$ cat src/rtl/serializer_tx.sv
// Byte-to-serial frame transmitter: sync 1010, FRAME_BYTES payload bytes MSB first,
// then GAP_BITS idle-low bits. One holding register feeds one shift register.
module serializer_tx #(
  parameter int FRAME_BYTES = 3,
  parameter int GAP_BITS    = 2
) (
  input  logic       t_clk,
  input  logic       rst,
  input  logic [7:0] din,
  input  logic       din_valid,
  output logic       din_ready,
  output logic       sdata,
  output logic       busy,
  output logic       frame_done,
  output logic       underrun
);

  typedef enum logic [1:0] {IDLE, SYNC, DATA, GAP} state_t;

  localparam logic [2:0] LAST_BYTE = 3'(FRAME_BYTES - 1);
  localparam logic [3:0] GAP_LAST  = 4'(GAP_BITS - 1);

  state_t     state, state_nxt;
  logic [7:0] hold, shift;
  logic       hold_full;
  logic [2:0] bit_cnt, byte_cnt;
  logic [3:0] gap_cnt;
  logic       data_end;
  logic       sdata_nxt, xfer, enter_gap, accept;

  // Handshake: a byte moves on every edge where din_valid && din_ready; din_ready is
  // simply "holding register empty", so it never depends on din_valid.
  assign din_ready = !hold_full;
  assign accept    = din_valid && !hold_full;
  assign busy      = (state != IDLE);

  always_comb begin
    state_nxt = state;
    sdata_nxt = 1'b0;
    xfer      = 1'b0;
    enter_gap = 1'b0;
    case (state)
      IDLE: begin
        if (hold_full) begin
          state_nxt = SYNC;
          sdata_nxt = 1'b1;
        end
      end
      SYNC: begin
        // Remaining sync bits 0,1,0 follow bit_cnt[0] for bit_cnt = 0,1,2.
        sdata_nxt = bit_cnt[0];
        if (bit_cnt == 3'd2) begin
          state_nxt = DATA;
          xfer      = 1'b1;
        end
      end
      DATA: begin
        if (data_end) begin
          state_nxt = GAP;
          enter_gap = 1'b1;
        end else begin
          sdata_nxt = shift[~bit_cnt];
          if (bit_cnt == 3'd7 && byte_cnt != LAST_BYTE) xfer = 1'b1;
        end
      end
      GAP: begin
        if (gap_cnt == GAP_LAST) state_nxt = IDLE;
      end
      default: state_nxt = IDLE;
    endcase
  end

  always_ff @(posedge t_clk or posedge rst) begin
    if (rst) begin
      state      <= IDLE;
      hold       <= 8'h00;
      hold_full  <= 1'b0;
      shift      <= 8'h00;
      bit_cnt    <= 3'd0;
      byte_cnt   <= 3'd0;
      gap_cnt    <= 4'd0;
      data_end   <= 1'b0;
      sdata      <= 1'b0;
      frame_done <= 1'b0;
      underrun   <= 1'b0;
    end else begin
      state      <= state_nxt;
      sdata      <= sdata_nxt;
      frame_done <= enter_gap;
      underrun   <= xfer && !hold_full;
      // An accept can coincide with a transfer only when hold was empty (pad case);
      // the new byte then stays in hold for the following payload slot.
      if (accept) begin
        hold      <= din;
        hold_full <= 1'b1;
      end else if (xfer) begin
        hold_full <= 1'b0;
      end
      if (xfer) shift <= hold_full ? hold : 8'h00;
      case (state)
        IDLE: begin
          bit_cnt  <= 3'd0;
          byte_cnt <= 3'd0;
          gap_cnt  <= 4'd0;
          data_end <= 1'b0;
        end
        SYNC: bit_cnt <= (bit_cnt == 3'd2) ? 3'd0 : bit_cnt + 3'd1;
        DATA: begin
          if (!data_end) begin
            bit_cnt <= bit_cnt + 3'd1;
            if (bit_cnt == 3'd7) begin
              if (byte_cnt == LAST_BYTE) data_end <= 1'b1;
              else                       byte_cnt <= byte_cnt + 3'd1;
            end
          end
        end
        GAP: gap_cnt <= gap_cnt + 4'd1;
        default: ;
      endcase
    end
  end

endmodule

$ cat config.mk
export PLATFORM = asap7
export DESIGN_NAME = serializer_tx
export DESIGN_NICKNAME = d
export VERILOG_FILES = /design/src/rtl/serializer_tx.sv
export SDC_FILE = /design/constraint.sdc
export NUM_CORES = 1
export LEC_CHECK = 0
export BUFFER_PORTS_ARGS = -buffer_cell BUFx2_ASAP7_75t_R
export CAP_MARGIN = 25
export CORE_MARGIN = 0.5
export CORE_UTILIZATION = 32
export CORNER = WC
export CTS_CLUSTER_SIZE = 8
export DETAILED_ROUTE_END_ITERATION = 8
export GPL_TIMING_DRIVEN = 0
export PLACE_DENSITY_LB_ADDON = 0.2
export SETUP_SLACK_MARGIN = 20.0
export SLEW_MARGIN = 30
export SYNTH_ARGS = -nofsm -noshare
export SYNTH_HDL_FRONTEND = slang
export SYNTH_SLANG_ARGS = --single-unit
$ cat constraint.sdc
# times in ps, capacitances in fF
create_clock -name t_clk -period 378 [get_ports t_clk]
set_input_delay 0 -clock t_clk [delete_from_list [all_inputs] [get_ports t_clk]]
set_output_delay 0 -clock t_clk [all_outputs]
set_load 1 [all_outputs]
$ cat asap7_excerpts/config.mk
# Some lines of asap7/config.mk
# A value set with ?= is a default, which the design's own settings replace.
export DONT_USE_CELLS          = *x1p*_ASAP7* *xp*_ASAP7*
export DONT_USE_CELLS          += SDF* ICG*
export IO_PLACER_H             ?= M4
export IO_PLACER_V             ?= M5
export PLACE_DENSITY ?= 0.60
export MIN_ROUTING_LAYER       ?= M2
export MIN_CLK_ROUTING_LAYER   ?= M4
export MAX_ROUTING_LAYER       ?= M7
$ cat asap7_excerpts/tech.lef
# Some lines of asap7/lef/asap7_tech_1x_201209.lef
LAYER M2
  TYPE ROUTING ;
  DIRECTION HORIZONTAL ;
  WIDTH 0.018 ;
  PITCH 0.045 0.036 ;
END M2
LAYER M3
  TYPE ROUTING ;
  DIRECTION VERTICAL ;
  PITCH 0.036 ;
  WIDTH 0.018 ;
END M3
LAYER M4
  TYPE ROUTING ;
  DIRECTION HORIZONTAL ;
  PITCH 0.048 ;
  WIDTH 0.024 ;
END M4
LAYER M5
  TYPE ROUTING ;
  DIRECTION VERTICAL ;
  PITCH 0.048 ;
  WIDTH 0.024 ;
END M5
LAYER M6
  TYPE ROUTING ;
  DIRECTION HORIZONTAL ;
  PITCH 0.064 ;
  WIDTH 0.032 ;
END M6
LAYER M7
  TYPE ROUTING ;
  DIRECTION VERTICAL ;
  PITCH 0.064 ;
  WIDTH 0.032 ;
  TYPE ROUTING ;
  DIRECTION VERTICAL ;
END M7
# Some lines of asap7/lef/asap7sc7p5t_28_R_1x_220121a.lef
SITE asap7sc7p5t
  CLASS CORE ;
  SIZE 0.054 BY 0.270 ;
END asap7sc7p5t
$ cat asap7_excerpts/setRC.tcl
# Some lines of asap7/setRC.tcl
# Resistance in kohm and capacitance in fF, per um of wire. Final timing uses extracted values instead.
set_layer_rc -layer M2 -resistance 4.62311E-02 -capacitance 1.84542E-01
set_layer_rc -layer M3 -resistance 3.63251E-02 -capacitance 1.53955E-01
set_layer_rc -layer M4 -resistance 2.03083E-02 -capacitance 1.89434E-01
set_layer_rc -layer M5 -resistance 1.93005E-02 -capacitance 1.71593E-01
set_layer_rc -layer M6 -resistance 1.18619E-02 -capacitance 1.76146E-01
set_layer_rc -layer M7 -resistance 1.25311E-02 -capacitance 1.47030E-01
set_wire_rc -signal -resistance 3.23151E-02 -capacitance 1.73323E-01
set_wire_rc -clock -resistance 5.13971E-02 -capacitance 1.44549E-01
$ cat asap7_excerpts/cells.lib
/* Parts of the Liberty data used for synthesis and timing (excerpt, values as in the source).
   Cells: for some kinds of gate, the type with the most instances after synthesis of the first run.
   Some cells of the worst setup path after layout of the first run are included. Some of that
   path's arcs have their delay table, with only the index points near the path's slews and loads.
   Where several tables fit an arc's edges, the slowest sets its delay; tables that set no delay on
   this path are left out. Further tables are examples, with their first few index points only.
   Units and nominal conditions, the same in each file, are given once. Everything else is left out.
   */
/* asap7/lib/NLDM/asap7sc7p5t_AO_RVT_SS_nldm_211120.lib.gz */
library (asap7sc7p5t_AO_RVT_SS_nldm_211120) {
  delay_model : table_lookup;
  capacitive_load_unit (1,ff);
  leakage_power_unit : "1pW";
  time_unit : "1ps";
  voltage_unit : "1V";
  input_threshold_pct_fall : 50;
  input_threshold_pct_rise : 50;
  nom_temperature : 100;
  nom_voltage : 0.63;
  output_threshold_pct_fall : 50;
  output_threshold_pct_rise : 50;
  slew_lower_threshold_pct_fall : 10;
  slew_lower_threshold_pct_rise : 10;
  slew_upper_threshold_pct_fall : 90;
  slew_upper_threshold_pct_rise : 90;
  operating_conditions (PVT_0P63V_100C) {
    process : 1;
    temperature : 100;
    voltage : 0.63;
  }
  cell (AO21x1_ASAP7_75t_R) {
    area : 0.08748;
    leakage_power () {
      value : 1595.57;
    }
    pin (Y) {
      direction : output;
      function : "(A1 * A2) + (B)";
    }
    pin (A1) {
      direction : input;
      capacitance : 0.514506;
    }
    pin (A2) {
      direction : input;
      capacitance : 0.528252;
    }
    pin (B) {
      direction : input;
      capacitance : 0.529141;
    }
  }
}
/* asap7/lib/NLDM/asap7sc7p5t_INVBUF_RVT_SS_nldm_220122.lib.gz */
library (asap7sc7p5t_INVBUF_RVT_SS_nldm_211120) {
  lu_table_template (delay_template_7x7_x1) {
    variable_1 : input_net_transition;
    variable_2 : total_output_net_capacitance;
  }
  cell (BUFx3_ASAP7_75t_R) {
    area : 0.08748;
    pin (Y) {
      direction : output;
      function : "A";
      timing () {
        related_pin : "A";
        timing_sense : positive_unate;
        timing_type : combinational;
        cell_fall (delay_template_7x7_x1) {
          index_1 ("20, 40, 80");
          index_2 ("1.44, 2.88, 5.76");
          values ( \
            "30.0864, 33.4763, 39.1304", \
            "37.0392, 40.4033, 46.0787", \
            "47.6339, 51.3206, 57.2445" \
          );
        }
      }
    }
    pin (A) {
      direction : input;
      capacitance : 0.587707;
    }
  }
  cell (INVx1_ASAP7_75t_R) {
    area : 0.04374;
    leakage_power () {
      value : 707.158;
    }
    pin (Y) {
      direction : output;
      function : "!A";
    }
    pin (A) {
      direction : input;
      capacitance : 0.578766;
    }
  }
}
/* asap7/lib/NLDM/asap7sc7p5t_OA_RVT_SS_nldm_211120.lib.gz */
library (asap7sc7p5t_OA_RVT_SS_nldm_211120) {
  lu_table_template (delay_template_7x7_x1) {
    variable_1 : input_net_transition;
    variable_2 : total_output_net_capacitance;
  }
  power_lut_template (power_template_7x7_x1) {
    variable_1 : input_transition_time;
    variable_2 : total_output_net_capacitance;
  }
  cell (OA21x2_ASAP7_75t_R) {
    area : 0.10206;
    leakage_power () {
      value : 2495.68;
    }
    pin (Y) {
      direction : output;
      function : "(A1 * B) + (A2 * B)";
      internal_power () {
        related_pin : "B";
        when : "(!A1 * A2)";
        rise_power (power_template_7x7_x1) {
          index_1 ("5, 10, 20");
          index_2 ("1.44, 2.88");
          values ( \
            "0.137654, 0.143701", \
            "0.135728, 0.141562", \
            "0.132475, 0.137758" \
          );
        }
      }
    }
    pin (A1) {
      direction : input;
      capacitance : 0.513005;
    }
    pin (A2) {
      direction : input;
      capacitance : 0.542924;
    }
    pin (B) {
      direction : input;
      capacitance : 0.531608;
    }
  }
  cell (OA33x2_ASAP7_75t_R) {
    area : 0.1458;
    pin (Y) {
      direction : output;
      function : "(A1 * B1) + (A1 * B2) + (A1 * B3) + (A2 * B1) + (A2 * B2) + (A2 * B3) + (A3 * B1) + (A3 * B2) + (A3 * B3)";
      timing () {
        related_pin : "A1";
        timing_sense : positive_unate;
        timing_type : combinational;
        when : "(!A2 * !A3 * B1 * B2 * !B3)";
        cell_fall (delay_template_7x7_x1) {
          index_1 ("10, 20, 40, 80");
          index_2 ("1.44, 2.88");
          values ( \
            "63.6733, 70.6392", \
            "65.6444, 72.6223", \
            "69.1472, 76.1587", \
            "76.2473, 83.2207" \
          );
        }
      }
    }
    pin (A1) {
      direction : input;
      capacitance : 0.47547;
    }
    pin (A2) {
      direction : input;
      capacitance : 0.447283;
    }
    pin (A3) {
      direction : input;
      capacitance : 0.509;
    }
    pin (B1) {
      direction : input;
      capacitance : 0.507334;
    }
    pin (B2) {
      direction : input;
      capacitance : 0.487607;
    }
    pin (B3) {
      direction : input;
      capacitance : 0.543279;
    }
  }
  cell (OAI22x1_ASAP7_75t_R) {
    area : 0.1458;
    pin (Y) {
      direction : output;
      function : "(!A1 * !A2) + (!B1 * !B2)";
      timing () {
        related_pin : "A2";
        timing_sense : negative_unate;
        timing_type : combinational;
        when : "(!A1 * B1 * !B2)";
        cell_rise (delay_template_7x7_x1) {
          index_1 ("20, 40");
          index_2 ("0.72, 1.44, 2.88");
          values ( \
            "19.7373, 24.5954, 34.2334", \
            "24.9835, 30.7957, 40.4814" \
          );
        }
      }
    }
    pin (A1) {
      direction : input;
      capacitance : 0.986373;
    }
    pin (A2) {
      direction : input;
      capacitance : 1.12479;
    }
    pin (B1) {
      direction : input;
      capacitance : 0.900174;
    }
    pin (B2) {
      direction : input;
      capacitance : 1.03847;
    }
  }
}
/* asap7/lib/NLDM/asap7sc7p5t_SEQ_RVT_SS_nldm_220123.lib */
library (asap7sc7p5t_SEQ_RVT_SS_nldm_220123) {
  lu_table_template (delay_template_7x7) {
    variable_1 : input_net_transition;
    variable_2 : total_output_net_capacitance;
  }
  power_lut_template (passive_power_template_7x1) {
    variable_1 : input_transition_time;
  }
  cell (DFFASRHQNx1_ASAP7_75t_R) {
    area : 0.37908;
    leakage_power () {
      value : 4004.39;
    }
    pin (QN) {
      direction : output;
      function : "IQN";
      timing () {
        related_pin : "CLK";
        timing_sense : non_unate;
        timing_type : rising_edge;
        cell_fall (delay_template_7x7) {
          index_1 ("40, 80");
          index_2 ("0.72, 1.44, 2.88");
          values ( \
            "92.7843, 102.134, 116.347", \
            "103.8, 113.186, 127.4" \
          );
        }
      }
    }
    pin (CLK) {
      direction : input;
      capacitance : 0.433982;
      internal_power () {
        when : "(!D * !RESETN * !SETN * !QN)";
        rise_power (passive_power_template_7x1) {
          index_1 ("5, 10");
          values ( \
            "0.212268, 0.210696" \
          );
        }
      }
    }
    pin (D) {
      direction : input;
      capacitance : 0.527811;
    }
    pin (RESETN) {
      direction : input;
      capacitance : 0.704025;
    }
    pin (SETN) {
      direction : input;
      capacitance : 1.02641;
    }
    ff (IQN,IQNN) {
      clear : "!SETN";
      clocked_on : "CLK";
      next_state : "!D";
      preset : "!RESETN";
    }
  }
}
/* asap7/lib/NLDM/asap7sc7p5t_SIMPLE_RVT_SS_nldm_211120.lib.gz */
library (asap7sc7p5t_SIMPLE_RVT_SS_nldm_211120) {
  lu_table_template (delay_template_7x7_x1) {
    variable_1 : input_net_transition;
    variable_2 : total_output_net_capacitance;
  }
  cell (NAND2x1_ASAP7_75t_R) {
    area : 0.08748;
    leakage_power () {
      value : 1019.9;
    }
    pin (Y) {
      direction : output;
      function : "(!A) + (!B)";
    }
    pin (A) {
      direction : input;
      capacitance : 0.924899;
    }
    pin (B) {
      direction : input;
      capacitance : 0.924444;
    }
  }
  cell (OR3x1_ASAP7_75t_R) {
    area : 0.08748;
    pin (Y) {
      direction : output;
      function : "(A) + (B) + (C)";
      timing () {
        related_pin : "A";
        timing_sense : positive_unate;
        timing_type : combinational;
        cell_fall (delay_template_7x7_x1) {
          index_1 ("10, 20, 40");
          index_2 ("1.44, 2.88");
          values ( \
            "46.5391, 55.5728", \
            "48.7517, 57.772", \
            "54.2611, 63.2867" \
          );
        }
      }
    }
    pin (A) {
      direction : input;
      capacitance : 0.549179;
    }
    pin (B) {
      direction : input;
      capacitance : 0.510903;
    }
    pin (C) {
      direction : input;
      capacitance : 0.511424;
    }
  }
}
# == The excerpt's cells in the synthesized netlist of the first run ==
# synth_cells_by_type
lib_cell,count,total_area_um2
DFFASRHQNx1,33,12.510
INVx1,19,0.831
NAND2x1,14,1.225
OA21x2,13,1.327
OAI22x1,11,1.604
AO21x1,11,0.962
OR3x1,7,0.612
BUFx3,3,0.262
OA33x2,1,0.146
other types (24),66,6.911
all cells,178,26.390

# == Worst setup path after layout of the first run, arc by arc ==
# With extracted wires. A load is pins plus wire; the timer also models wire resistance, so a delay can differ from the table's value at that load.
# layout_path_start
path_kind,register -> register
launch_clock_arrival_ps,78.1
# layout_arcs
lib_cell,arc,edges,wire_delay_in_ps,in_slew_ps,fanout,output_load_fF,cell_delay_ps,out_arrival_ps
DFFASRHQNx1,CLK to QN,rise to fall,0.0,53.9,3,2.83,119.5,197.6
BUFx3,A to Y,fall to fall,0.3,59.9,3,2.84,45.6,243.5
OR3x1,A to Y,fall to fall,0.4,18.8,4,2.71,56.3,300.2
OA33x2,A1 to Y,fall to fall,0.1,39.3,1,1.17,67.7,368.0
BUFx6f,A to Y,fall to fall,0.1,24.8,8,9.66,36.3,404.5
OAI22x1,A2 to Y,fall to rise,2.8,27.3,1,0.78,22.1,429.4
# layout_capture
t_arrival_ps,429.4
t_required_ps,425.8
setup_slack_ps,-3.6

==> key figures, run 1 <==
Finish
  – Final Util: 0.436
  – Non-Filler Cell Area, Final: 35.1 um2
  – Synth-to-Final Area Change: 32.8%
  – # diodes: 0
  – Most frequent cells in the layout: BUFx2 (57), DFFASRHQNx1 (33), TIEHIx1 (33)
  – Commonest non-fill, non-tap cell in the layout: BUFx2
  – Fillers: 450
  – Layout cell share with drive strength beyond 1: 0.432
  – Nets@finish: 283
  – Final non-filler cell total: 339

STA
  – Clock Skew: 8.06 ps
  – Max Freq: 2620 MHz
  – Setup tns final: -11.5 ps
  – Max transition margin: 0.650
  – Final Cycle Share: 1.01
  – Setup ws final: -3.65 ps
  – Fin. max-slew vios: 0
  – Endpoints failing hold: 0
  – Hold WS: 8.81 ps
  – Worst-Margin Slew: 112 ps
  – RSZ-0062 raised after global routing: true
  – Final setup violation count: 5
  – Min Tclk post-route: 382 ps

Yosys
  – Top_reg_cell synth: DFFASRHQNx1
  – Post-synthesis sequential element count: 33
  – Syn. warnings: 1
  – Cells after Synth: 178
  – Share of the yosys chip area belonging to registers: 0.474
  – Synth async-reset ratio: 1.00
  – Yosys cell types: 33
  – Syn avg cell area: 0.148 um2
  – Netlist Area Pre-Place: 26.4 um2

Global route
  – First-pass GRT wire length: 813 um
  – Total GRT Usage: 0.0639
  – Grt total ovfl: 0
  – Largest net degree at the start of global routing: 15
  – Vias in the first global route: 1844

Floorplan
  – Die Height: 10.1 um
  – Row cnt: 33
  – Die X: 10.1 um
  – Starting Density: 0.328
  – I/O Pins: 16
  – Die area: 102 um2
  – Core area: 80.4 um2

CTS
  – Clock tree sinks: 33
  – Max H-tree Level: 2
  – CTS tree: built
  – CTS Root Cell: BUFx2
  – Cts bufs inserted: 5
  – CTS clk-pin slew, worst paths: 55 ps
  – Worst-Skew Late Latency: 78 ps
  – Max Buffers Root-to-Sink: 2

Pwr
  – P per Cell Area: 12400 nW/um2
  – Leakage: 341 nW
  – Max VDD drop: 3310 uV

Outcome
  – Failing checks: negative setup slack
  – Outcome: finished with violations

Worst setup path
  – FF-to-FF setup slack: -4 ps
  – Crit-path max FO: 8
  – Crit end category: flop
  – Setup CP Type: flop to flop
  – Worst endpoint required time: 426 ps
  – Critical Path AT: 429 ps
  – Setup crit start kind: flop

Drt
  – DRC Markers: 0
  – DRT iter0 DRCs: 37
  – Via-to-Cell Ratio: 5.75
  – Routed WL: 493 um
  – Post-route ant nets: 0
  – Detailed-route via count: 1948
  – Drt wl/cell: 1.45 um
  – Drt first pass iters: 4

Worst hold path
  – Hold crit path type: input pin to flop

Placed design
  – IO buf count: 15
  – DPL Wire Length: 341 um
  – Placement Cell Area: 31.1 um2
  – Placed insts: 293
  – RePlAce Congestion: 0.524

Job
  – Max Cap Violations: 0
==> final timing paths <==
kind	from	to	depth (start not counted)
hold reg to reg	hold[4]$_DFFE_PP0P_	shift[4]$_DFFE_PP0P_	1
setup / recovery	bit_cnt[0]$_DFFE_PP0P_	shift[2]$_DFFE_PP0P_	5
max in group asynchronous	rst	bit_cnt[1]$_DFFE_PP0P_	7
hold / removal	din_valid	hold[1]$_DFFE_PP0P_	5
setup reg to reg	bit_cnt[0]$_DFFE_PP0P_	shift[2]$_DFFE_PP0P_	5
min in group asynchronous	rst	shift[6]$_DFFE_PP0P_	6
==> registers in the layout, summed over array words and instances, names as in the netlist <==
signal,flops
bit_cnt,3
data_end,1
shift,8
hold_full,1
gap_cnt,4
underrun,1
state,2
sdata,1
hold,8
byte_cnt,3
frame_done,1
==> cell usage after synthesis (all sizes together) (2+ instances only) <==
cell type,n,area share
AND2,10,0.033
AND3,6,0.020
AND4,2,0.0077
AO21,11,0.036
AO32,4,0.018
AOI21,3,0.013
BUF,16,0.057
DFFASRHQN,33,0.47
INV,21,0.037
NAND2,15,0.052
NOR2,3,0.0099
OA21,13,0.050
OA211,4,0.018
OAI21,3,0.013
OAI22,11,0.061
OR2,3,0.0099
OR3,7,0.023
OR4,3,0.012
==> through the flow <==
stage	setup slack (ps)	total power [mW]
after floorplan	3.13	0.333
after global placement	-28.8	0.361
after detailed placement	-27.3	0.362
after CTS	-1.79	0.425
after global routing	-11.8	0.452
final	-3.65	0.435
==> critical path: stages (launching register included) <==
cell         delay (ps)
DFFASRHQNx1         119
BUFx3                46
OR3x1                56
OA33x2               68
BUFx6f               36
OAI22x1              22
==> kinds of logic after synthesis <==
family,synth area share
AO/OA/AOI/OAI,0.235
AND/OR/NAND/NOR,0.182
flip-flops,0.474
XOR/XNOR,0.0127
other,0.00166
buffers and inverters,0.0939
==> power breakdown <==
part	internal, mW	switching (mW)	total (mW)
combinational	0.127	0.108	0.235
clock	0.0196	0.0301	0.0496
sequential	0.122	0.0280	0.150
total	0.269	0.166	0.435
==> routing by layer <==
layer	wire, um	part of all wire	track usage	up-vias
M2	209	0.42	0.145	1117
M6	0	0	0	0
M3	253	0.51	0.132	57
M4	18	0.037	0.0154	12
M1	-	-	-	762
M5	10	0.020	0.0186	0
M7	0	0	0	-
==> cell type report <==
type / instances / area [um2] / share of cell area
buffer: 16 / 1.79 / 0.0512
clock buffer: 6 / 0.539 / 0.0154
clock inverter: 2 / 0.160 / 0.00458
inverter: 21 / 0.991 / 0.0283
multi-input combinational: 107 / 11.4 / 0.326
sequential: 33 / 12.5 / 0.357
tap: 66 / 1.92 / 0.0549
tie: 33 / 1.44 / 0.0412
timing repair buffer: 55 / 4.27 / 0.122
==> what timing repair did <==
| action | in CTS | in global routing |
|---|---|---|
| pin swaps | 7 | 3 |
| setup buffers | 4 | 5 |
| gates resized for setup | 7 | 8 |
| hold endpoints to repair | 27 | 0 |
| hold buffers | 29 | 0 |
| endpoints found under the setup margin | 22 | 23 |
Note: power is estimated with default switching activity, not from simulation.
==> inputs of run 2 (changes only) <==
--- a/config.mk
+++ b/config.mk
@@ -13,6 +13,7 @@
 export CTS_CLUSTER_SIZE = 8
 export DETAILED_ROUTE_END_ITERATION = 8
 export GPL_TIMING_DRIVEN = 0
+export HOLD_SLACK_MARGIN = 15.0
 export PLACE_DENSITY_LB_ADDON = 0.2
 export SETUP_SLACK_MARGIN = 20.0
 export SLEW_MARGIN = 30
==> key figures, run 2 (synthesis results as in run 1) <==
Outcome
  – Outcome: finished with violations
  – Failing checks: negative setup slack

Global route
  – Vias in the first global route: 1858 (+0.76%)
  – First-pass GRT wire length: 812 um (-0.12%)
  – Largest net degree at the start of global routing: 15 (unchanged)
  – Total GRT Usage: 0.0638 (-0.0000814)
  – Grt total ovfl: 0 (unchanged)

Worst setup path
  – Top delay family on crit path: flip-flops
  – Crit end category: flop
  – Worst path max stage delay: 119 ps (about the same)
  – Crit-path max FO: 8 (unchanged)
  – Critical R2R Launch: bit_cnt[0]$_DFFE_PP0P_
  – FF-to-FF End: shift[2]$_DFFE_PP0P_
  – Worst endpoint required time: 426 ps (about the same)
  – Setup CP Type: flop to flop
  – FF-to-FF setup slack: -3 ps (about the same)
  – Critical path destination: shift[2]$_DFFE_PP0P_
  – CP Depth: 5 (unchanged)
  – Worst R2R Path Depth: 5 (unchanged)
  – Setup crit start: bit_cnt[0]$_DFFE_PP0P_
  – Critical-path top delay cell: DFFASRHQNx1
  – Critical Path AT: 428 ps (about the same)
  – Setup crit start kind: flop
  – Crit-path cells: BUFx3, OR3x1, OA33x2, BUFx6f, OAI22x1
  – CP Buf/Inv Count: 2 (unchanged)

Placed design
  – DPL Wire Length: 341 um (unchanged)
  – RePlAce Congestion: 0.524 (unchanged)
  – Placed insts: 293 (unchanged)
  – Place WS: -27.3 ps (unchanged)
  – IO buf count: 15 (unchanged)

Drt
  – DRT iter0 DRCs: 32 (-14%)
  – DRC Markers: 0 (unchanged)
  – Post-route ant nets: 0 (unchanged)
  – M3 WL: 253 um (unchanged)
  – Drt first pass iters: 3 (-1)
  – M4 wire len: 19 um (+5.6%)
  – Routed WL: 494 um (+0.20%)
  – DRT M2 WL: 209 um (unchanged)
  – Via-to-Cell Ratio: 5.69 (-0.99%)
  – Detailed-route via count: 1940 (-0.41%)
  – Drt wl/cell: 1.45 um (-0.38%)

Floorplan
  – Die area: 102 um2 (unchanged)
  – I/O Pins: 16 (unchanged)
  – Core area: 80.4 um2 (unchanged)
  – Starting Density: 0.328 (unchanged)
  – Die X: 10.1 um (unchanged)
  – Row cnt: 33 (unchanged)
  – Die Height: 10.1 um (unchanged)

CTS
  – Max Buffers Root-to-Sink: 2 (unchanged)
  – CTS tree: built
  – CTS Root Cell: BUFx2
  – Clock tree sinks: 33 (unchanged)
  – Worst-Skew Late Latency: 78 ps (about the same)
  – Max H-tree Level: 2 (unchanged)
  – Cts bufs inserted: 5 (unchanged)
  – CTS clk-pin slew, worst paths: 55 ps (about the same)

STA
  – Setup ws final: -2.52 ps (+1.13 ps)
  – Max transition margin: 0.651 (about the same)
  – Clock Skew: 7.88 ps (-0.172 ps)
  – RSZ-0062 raised after global routing: true
  – Endpoints failing hold: 0 (unchanged)
  – Max Freq: 2630 MHz (+0.30%)
  – Min Tclk post-route: 381 ps (-1.13 ps)
  – Final setup violation count: 4 (-1)
  – Worst-Margin Slew: 112 ps (-0.190 ps)
  – Fin. max-slew vios: 0 (unchanged)
  – Final Cycle Share: 1.01 (-0.00299)

Finish
  – Commonest non-fill, non-tap cell in the layout: BUFx2
  – # diodes: 0 (unchanged)
  – Nets@finish: 285 (+0.71%)
  – Synth-to-Final Area Change: 33.4%
  – Layout cell share with drive strength beyond 1: 0.436 (+0.00413)
  – Most frequent cells in the layout: BUFx2 (58), DFFASRHQNx1 (33), TIEHIx1 (33)
  – Final non-filler cell total: 341 (+0.59%)
  – Biggest regs: hold x8, shift x8, gap_cnt x4

Pwr
  – Max VDD drop: 3310 uV (+0.21%)
  – Sw Pwr: 166 uW (+0.24%)
  – P_int: 270 uW (+0.58%)
  – Sw frac: 0.381 (-0.000819)
  – Leakage: 343 nW (+0.72%)
  – Pwr Total: 437 uW (+0.45%)
  – Combinational share of power: 0.543 (+0.002)
  – Clock power frac: 0.113 (about the same)
  – Reg power frac: 0.344 (about the same)
  – P per Cell Area: 12400 nW/um2 (about the same)

Worst hold path
  – Hold crit path type: input pin to asynchronous set/reset pin

Job
  – Max Cap Violations: 0 (unchanged)
-- run 2: cell count changes in the layout (fill, tap and decap cells not counted) --
cell and change:
BUFx2 +1, BUFx3 +1
-- run 2: repair_timing --
item / CTS / global route
pin swaps: 7 / 3
hold buffers: 30 / 0
endpoints found under the setup margin: 22 / 23
gates cloned: 0 / 0
endpoints found under the hold margin: 42 / 0
setup buffers: 4 / 6
gates resized for setup: 7 / 8
-- run 2: layout make-up --
type | count | area, um2
well taps | 66 | 1.92
flip-flops and latches | 33 | 12.5
inverters | 21 | 0.991
clock inverters | 2 | 0.160
fillers | 450 | 45.1
repair buffers | 57 | 4.43
clock buffers | 6 | 0.539
plain buffers | 16 | 1.79
multi-input cells | 107 | 11.4
tie cells | 33 | 1.44
-- run 2: power groups by stage --
stage                     Sequential [mW]  Combinational [mW]  Clock [mW]
after floorplan                     0.150               0.183           0
final                               0.150               0.237      0.0495
after detailed placement            0.154               0.207           0
after global routing                0.153               0.248      0.0529
after CTS                           0.150               0.224      0.0504
after global placement              0.154               0.207           0
-- run 2: worst min path at each step --
| stage | from | to | slack, ps | depth (start not counted) |
|---|---|---|---|---|
| floorplan | din[0] | hold[0]$_DFFE_PP0P_ | 15 | 1 |
| global placement | din[7] | hold[7]$_DFFE_PP0P_ | 40 | 2 |
| detailed placement | rst | hold[7]$_DFFE_PP0P_ | 17 | 2 |
| CTS | rst | shift[6]$_DFFE_PP0P_ | 19 | 6 |
| global route | rst | shift[6]$_DFFE_PP0P_ | 16 | 6 |
| finish | rst | shift[6]$_DFFE_PP0P_ | 19 | 6 |
-- run 2: routing by layer --
layer,GRT usage,vias up,part of all wire
M1,-,766,-
M2,0.144,1109,0.42
M3,0.132,53,0.51
M4,0.0154,12,0.038
M5,0.0186,0,0.022
M6,0,0,0
M7,0,-,0
-- run 2: stage by stage --
stage / utilization / cell area, um2 / hold WS (ps) / TNS, ps
final: 0.438 / 35.2 / 18.8 / -5.69
after global routing: 0.438 / 35.2 / 15.6 / -62.1
after CTS: 0.430 / 34.5 / 19.1 / -3.83
after detailed placement: 0.387 / 31.1 / 17.1 / -211
after global placement: 0.383 / 30.8 / 40.3 / -227
after floorplan: - / 27.8 / 14.8 / 0
-- run 2: worst reg2reg max path: stages (launching register included) --
cell,delay [ps]
DFFASRHQNx1,119
BUFx3,46
OR3x1,57
OA33x2,68
BUFx6f,36
OAI22x1,25
